$ cat config.mk
export PLATFORM = ihp-sg13g2
export DESIGN_NAME = ex_operand_fwd
export DESIGN_NICKNAME = d
export VERILOG_FILES = /design/src/rtl/cpu_pkg.sv /design/src/rtl/fwd_mux4.sv /design/src/rtl/ex_operand_fwd.sv
export SDC_FILE = /design/constraint.sdc
export NUM_CORES = 1
export LEC_CHECK = 0
export ABC_CLOCK_PERIOD_IN_PS = 1900
export BUFFER_PORTS_ARGS = -buffer_cell sg13g2_buf_2
export CAP_MARGIN = 25
export CORE_MARGIN = 20
export CORE_UTILIZATION = 49
export DETAILED_ROUTE_END_ITERATION = 7
export GPL_TIMING_DRIVEN = 0
export PLACE_DENSITY = 0.88
export SYNTH_ARGS = -nofsm -noshare
export SYNTH_HDL_FRONTEND = slang
export SYNTH_SLANG_ARGS = --single-unit
$ cat constraint.sdc
create_clock -name clk -period 1.9 [get_ports clk]
set_input_delay 0.19 -clock clk [delete_from_list [all_inputs] [get_ports clk]]
set_output_delay 0.19 -clock clk [all_outputs]
set_load 0.005 [all_outputs]
$ cat src/rtl/cpu_pkg.sv
// Shared CPU definitions: datapath width and EX operand forwarding source codes.
package cpu_pkg;

    localparam int XLEN = 32;

    typedef enum logic [1:0] {
        FWD_RF  = 2'd0,
        FWD_MA  = 2'd1,
        FWD_WB  = 2'd2,
        FWD_WBD = 2'd3
    } fwd_src;

    // True when two or more of the hit flags are set at once.
    function automatic logic multi_hit(input logic a, input logic b, input logic c);
        return (a & b) | (a & c) | (b & c);
    endfunction

endpackage

$ cat src/rtl/fwd_mux4.sv
// Priority encoder plus 4:1 mux selecting one EX operand; youngest producer wins.
module fwd_mux4
    import cpu_pkg::*;
(
    input  logic            hit_idex,
    input  logic            hit_idma,
    input  logic            hit_idwb,
    input  logic            nohit,
    input  logic [XLEN-1:0] rf_data,
    input  logic [XLEN-1:0] ma_data,
    input  logic [XLEN-1:0] wb_data,
    input  logic [XLEN-1:0] wbd_data,
    output logic [XLEN-1:0] data,
    output logic            multi
);

    fwd_src sel;

    // NOTE: every always_comb output gets a default first so no path can infer a latch.
    always_comb begin
        sel = FWD_RF;
        if (hit_idex)      sel = FWD_MA;
        else if (hit_idma) sel = FWD_WB;
        else if (hit_idwb) sel = FWD_WBD;
        else if (nohit)    sel = FWD_RF;
    end

    always_comb begin
        data = rf_data;
        case (sel)
            FWD_MA:  data = ma_data;
            FWD_WB:  data = wb_data;
            FWD_WBD: data = wbd_data;
            default: data = rf_data;
        endcase
    end

    assign multi = multi_hit(hit_idex, hit_idma, hit_idwb);

endmodule

$ cat src/rtl/ex_operand_fwd.sv
// EX-stage operand forwarding: selects rs1/rs2 operands and registers store data for MA.
module ex_operand_fwd
    import cpu_pkg::*;
(
    input  logic            clk,
    input  logic            rst,
    input  logic            hit_rs1_idex_ex,
    input  logic            hit_rs1_idma_ex,
    input  logic            hit_rs1_idwb_ex,
    input  logic            nohit_rs1_ex,
    input  logic            hit_rs2_idex_ex,
    input  logic            hit_rs2_idma_ex,
    input  logic            hit_rs2_idwb_ex,
    input  logic            nohit_rs2_ex,
    input  logic            stall_ld_ex,
    input  logic [XLEN-1:0] rs1_data_ex,
    input  logic [XLEN-1:0] rs2_data_ex,
    input  logic [XLEN-1:0] rd_data_ma,
    input  logic [XLEN-1:0] rd_data_wb,
    input  logic            wbk_rd_reg_wb,
    input  logic            stall,
    input  logic            rst_pipe,
    output logic [XLEN-1:0] rs1_fwd_ex,
    output logic [XLEN-1:0] rs2_fwd_ex,
    output logic [XLEN-1:0] st_data_ma,
    output logic            fwd_sel_err
);

    logic [XLEN-1:0] wb_dly_data;
    logic            multi_rs1;
    logic            multi_rs2;

    fwd_mux4 u_rs1_mux (
        .hit_idex (hit_rs1_idex_ex),
        .hit_idma (hit_rs1_idma_ex),
        .hit_idwb (hit_rs1_idwb_ex),
        .nohit    (nohit_rs1_ex),
        .rf_data  (rs1_data_ex),
        .ma_data  (rd_data_ma),
        .wb_data  (rd_data_wb),
        .wbd_data (wb_dly_data),
        .data     (rs1_fwd_ex),
        .multi    (multi_rs1)
    );

    fwd_mux4 u_rs2_mux (
        .hit_idex (hit_rs2_idex_ex),
        .hit_idma (hit_rs2_idma_ex),
        .hit_idwb (hit_rs2_idwb_ex),
        .nohit    (nohit_rs2_ex),
        .rf_data  (rs2_data_ex),
        .ma_data  (rd_data_ma),
        .wb_data  (rd_data_wb),
        .wbd_data (wb_dly_data),
        .data     (rs2_fwd_ex),
        .multi    (multi_rs2)
    );

    // NOTE: sequential state uses non-blocking assignments so every register samples pre-edge values.
    always_ff @(posedge clk or posedge rst) begin
        if (rst) begin
            wb_dly_data <= '0;
            st_data_ma  <= '0;
            fwd_sel_err <= 1'b0;
        end else begin
            // Delayed write-back copy covers a register file without write-through.
            if (wbk_rd_reg_wb && !stall)
                wb_dly_data <= rd_data_wb;

            if (rst_pipe)
                st_data_ma <= '0;
            else if (!stall)
                st_data_ma <= stall_ld_ex ? '0 : rs2_fwd_ex;

            if (!stall && !stall_ld_ex && (multi_rs1 || multi_rs2))
                fwd_sel_err <= 1'b1;
        end
    end

endmodule

# After elaboration in Yosys (flattened, before gate mapping)
# Cells that the tools add are included.
[word_totals]
regBits = 65
in_bits = 142
wordCells = 37
[op_classes]
eq_ne = 7
mux = 11
n_bitwise = 10
n_reduce_logical = 6
[ops]
columns = ["op", "count"]
rows = [
  ["$pmux W32 S3", 2],
  ["$mux W32", 3],
  ["$mux W2", 6],
  ["$eq A2 B2 Y1 const B", 4],
  ["$and A1 B1 Y1", 6],
  ["$eq A2 B1 Y1 const B", 2],
  ["$or A1 B1 Y1", 4],
  ["$logic_and A1 B1 Y1", 3],
  ["$logic_not A1 Y1", 2],
  ["$ne A2 B1 Y1 const B", 1],
  ["$logic_or A1 B1 Y1", 1],
]

# Depth between registers and ports, before layout
[logic_depth]
depth_word = 8
depth_mapped = 7

# Modules after synthesis
# From an unflattened synthesis, not the netlist that was laid out.
[hier_totals]
cells_unflattened = 533
area_unflattened_um2 = 8467.8
[by_module_without_submodules]
columns = ["module", "instances", "cells_per_inst", "area_per_inst_um2", "seq_area_each_um2"]
rows = [
  ["ex_operand_fwd", 1, 217, 5151.1, 3184.3],
  ["fwd_mux4", 2, 158, 1658.4, 0.0],
]

# Worst setup path before layout
# Ideal clock, no wire load.
[synth_path]
path_type = "input-to-reg"
from = "in hit_rs2_idwb_ex"
to = "reg st_data_ma[24]"
setup_time_ps = 119
arrival_time_ps = 846
t_required_ps = 1781
setup_slack_ps = 935
path_stages = 7
path_buffers = 3
cell_sequence = "buf_8 -> nor2b_2 -> buf_8 -> buf_16 -> a221oi_1 -> o21ai_1 -> a21o_1"
[synth_via]
elab_chain_cells = 8
[synth_lines]
columns = ["element", "line_no", "text"]
rows = [
  ["from (decl)", "ex_operand_fwd.sv:13", "input logic hit_rs2_idwb_ex,"],
  ["$mux W2 *", "fwd_mux4.sv:24", "else if (hit_idwb) sel = FWD_WBD;"],
  ["$mux W2 *", "fwd_mux4.sv:23", "else if (hit_idma) sel = FWD_WB;"],
  ["$mux W2 *", "fwd_mux4.sv:22", "if (hit_idex) sel = FWD_MA;"],
  ["$eq A2 B2 Y1 / $eq A2 B1 Y1 (equally long branches)", "fwd_mux4.sv:30", "case (sel)"],
  ["$pmux W32 S3 *", "fwd_mux4.sv:30", ""],
  ["via rs2_fwd_ex[24]", "ex_operand_fwd.sv:24", "output logic [XLEN-1:0] rs2_fwd_ex,"],
  ["$mux W32 *", "ex_operand_fwd.sv:73", "st_data_ma <= stall_ld_ex ? '0 : rs2_fwd_ex;"],
  ["$mux W32 *", "ex_operand_fwd.sv:72", "else if (!stall)"],
  ["$mux W32 *", "ex_operand_fwd.sv:70", "if (rst_pipe)"],
  ["to (signal assigned)", "ex_operand_fwd.sv:73", ""],
  ["to (decl)", "ex_operand_fwd.sv:25", "output logic [XLEN-1:0] st_data_ma,"],
]
# Mark *: on every way through the listed nets, which the timed path passes. The rest lies on a longest branch. The select of a mux whose other input is x is not followed.
# A chain may end at the register's enable or synchronous reset.

# Worst setup path in the final report
[layout_path]
from = "in hit_rs2_idwb_ex"
to = "out rs2_fwd_ex[16]"
[layout_via]
elab_chain_cells = 5
[layout_lines]
columns = ["element", "line_no"]
rows = [
  ["$mux W2 *", "fwd_mux4.sv:24"],
  ["$mux W2 *", "fwd_mux4.sv:23"],
  ["$mux W2 *", "fwd_mux4.sv:22"],
  ["$eq A2 B2 Y1 / $eq A2 B1 Y1 (equally long branches)", "fwd_mux4.sv:30"],
  ["$pmux W32 S3 *", "fwd_mux4.sv:30"],
  ["to (decl)", "ex_operand_fwd.sv:24"],
]
# Mark *: on every way between the ends. The rest lies on a longest branch, timed or not.

==> insert_results.sql <==
INSERT INTO impl_metrics (metric_group, metric, value, unit) VALUES
('placement', 'place.detailed.hpwl', '24790', 'um'),
('logic_synthesis', 'syn_nets', '675', ''),
('run_status', 'violations', 'max-fanout violations', ''),
('setup_path', 'slowest_stage', 'buf_1', ''),
('logic_synthesis', 'ys_seq_area_share', '39.46', '%'),
('power_and_ir_drop', 'power_per_cell_area', '351.3', 'mW/mm2'),
('final_layout', 'num_antenna_cells', '0', ''),
('logic_synthesis', 'netlist-cell-type-count', '25', ''),
('die', 'io_pins', '239', ''),
('sta', 'final.setup_skew', '3.033', 'ps'),
('logic_synthesis', 'postSynthCellCount', '533', ''),
('logic_synthesis', 'post_syn_area_per_cell', '15.14', 'um2'),
('clocking', 'numCtsBuffers', '17', ''),
('setup_path', 'worstPathMaxFanout', '8', ''),
('clocking', 'cts.htree.levels', '4', ''),
('setup_path', 'path_cells', 'buf_8 > buf_1 > nor2b_2 > buf_8 > buf_2 > buf_16 > buf_1 > a221oi_1 > o21ai_1 > buf_2', ''),
('logic_synthesis', 'synth_largest_area_cell', 'dfrbpq_1', ''),
('detailed_routing', 'ant_nets', '0', ''),
('sta', 'final_critical_period', '1763', 'ps'),
('final_layout', 'final_util', '69.15', '%'),
('clocking', 'cts_sinks', '65', ''),
('global_routing', 'antenna_found_initial', '0', ''),
('logic_synthesis', 'synth_most_common_cell', 'dfrbpq_1', ''),
('setup_path', 'crit_type', 'in -> out', ''),
('logic_synthesis', 'most_numerous_cell_types_in_the_synthesized_netlist', '65 x dfrbpq_1, 57 x nand2_1, 55 x o21ai_1, 54 x a22oi_1, 50 x nand2b_1', ''),
('sta', 'timing_hold_violations_final', '0', ''),
('sta', 'timing.final.ws_setup', '137.3', 'ps'),
('detailed_routing', 'vias_per_cell', '6.553', ''),
('clocking', 'postCtsResizedCells', '0', ''),
('power_and_ir_drop', 'total_power', '3883', 'uW'),
('final_layout', 'fill_cells', '841', ''),
('global_routing', 'via_count_of_the_first_global_routing_pass', '5652', ''),
('sta', 'final.period_utilization', '92.77', '%'),
('sta', 'tightest_slew', '317.3', 'ps'),
('die', 'fp.dieArea', '0.02834', 'mm2'),
('clocking', 'cts.clk_slew.worst_paths', '30', 'ps'),
('setup_path', 'crit-reg2reg-launch', 'wb_dly_data[8]$_DFFE_PP0P_', ''),
('sta', 'worst_slew_margin_rel', '87.34', '%'),
('logic_synthesis', 'ys.warnings.count', '1', ''),
('final_layout', 'drive_above_1_share', '33.06', '%'),
('setup_path', 'worstPathArrival', '1570', 'ps'),
('setup_path', 'crit_buf_inv', '7', ''),
('die', 'placeableCoreArea', '0.01599', 'mm2'),
('clocking', 'cts_tree', 'built', ''),
('global_routing', 'grt_start_max_net_pins', '17', ''),
('sta', 'unrepaired_setup_endpoints_after_global_routing', 'no', ''),
('clocking', 'cts_buffer_depth', '2', ''),
('hold_path', 'whs_endpoint', 'wb_dly_data[27]$_DFFE_PP0P_', ''),
('sta', 'maxSlewViolCount', '0', ''),
('placement', 'gp_routability_congestion', '0.6127', ''),
('placement', 'buffers_on_ports', '230', ''),
('detailed_routing', 'detail_route.first_pass.iterations', '5', ''),
('sta', 'number_of_max_fanout_violations_in_the_final_report', '1', ''),
('final_layout', 'area.growth.synth_to_final', '36.95', '%'),
('detailed_routing', 'wl_per_cell', '35.16', 'um'),
('sta', 'finalSetupViolCount', '0', ''),
('clocking', 'insertion_delay', '330', 'ps'),
('placement', 'dpl_worst_slack', '69.10', 'ps'),
('power_and_ir_drop', 'power.ir.vdd_worst', '6.027', 'mV'),
('setup_path', 'critPathMaxStageDelay', '190', 'ps'),
('setup_path', 'critical_path.startpoint_type', 'input pin', ''),
('global_routing', 'grt_first_pass_wirelength', '43480', 'um'),
('placement', 'area_of_placed_instances', '0.01058', 'mm2'),
('detailed_routing', 'dr_total_vias', '5590', ''),
('hold_path', 'hold_depth', '2', ''),
('die', 'nWellTaps', '0', ''),
('run_status', 'run_status', 'finished with violations', ''),
('clocking', 'postCtsSetupRepairBufs', '0', ''),
('global_routing', 'grt_overflow', '0', ''),
('final_layout', 'stdcell_area', '0.01106', 'mm2'),
('clocking', 'cts-root-buf', 'buf_4', '');
## how the worst max path moves through the flow
stage                                from  depth (start not counted)                         to  slack, ps
after floorplan                       rst                          1    fwd_sel_err$_DFFE_PP0P_        360
after global placement                rst                          2  st_data_ma[7]$_DFFE_PP0P_       -170
after detailed placement  hit_rs2_idwb_ex                         10             rs2_fwd_ex[19]         70
after CTS                 hit_rs2_idwb_ex                         10             rs2_fwd_ex[19]         70
after global routing      hit_rs2_idwb_ex                         10             rs2_fwd_ex[19]         60
final                     hit_rs2_idwb_ex                         10             rs2_fwd_ex[16]        140
## per-layer routing
metal | vias to the layer above | track usage, % | routed length, um
Metal1 | 2575 | - | -
Metal2 | 2657 | 35.14 | 14410
Metal3 | 344 | 22.02 | 13420
Metal4 | 14 | 0.8061 | 2077
Metal5 | - | 0 | 91
## power by group
group,switching (uW),internal [uW]
combinational,362,364
sequential,62.2,1990
clock,446,658
## metrics by stage
step,TNS (ps),std cells
2_1_floorplan,0,533
3_3_place_gp,-9487,763
3_5_place_dp,0,821
4_1_cts,0,853
5_1_grt,0,853
6_report,0,853
## cells by family (layout without fill, tap and decap cells)
logic type | count (synthesis) | after routing | share of synthesized area, %
DFF | 65 | 65 | 39.46
buffers and inverters | 69 | 389 | 8.723
and+or+nand+nor | 183 | 183 | 20.62
muxes | 32 | 32 | 7.194
AOI/OAI and AO/OA | 184 | 184 | 24.01
## area by class of cell
cell class                 count  area [um2]  area share, %
clock buffer                  17       391.9          3.545
inverter                      16       87.09         0.7878
buffer                        53       616.9          5.580
clock inverter                15       81.65         0.7386
sequential                    65        3184          28.80
timing repair buffer         288        2509          22.70
multi-input combinational    399        4184          37.85
## flip-flops by register name, summed over array words and instances (netlist names)
signal	cells
wb_dly_data	32
fwd_sel_err	1
st_data_ma	32
## worst register-to-register path, delay by kind of cell (launching register included)
kind | cells | stage delay, ps
flip-flops | 1 | 190
AO/OA/AOI/OAI | 3 | 490
## layout by cell type (no fill, tap or decap), types with 23 or more instances in the layout
cell / count
buf_2: 248
buf_1: 80
dfrbpq_1: 65
nand2_1: 57
o21ai_1: 55
a22oi_1: 54
nand2b_1: 50
a21oi_1: 37
mux2_1: 32
inv_1: 31
nand3b_1: 23
No activity file was read; power rests on OpenSTA's default activity.
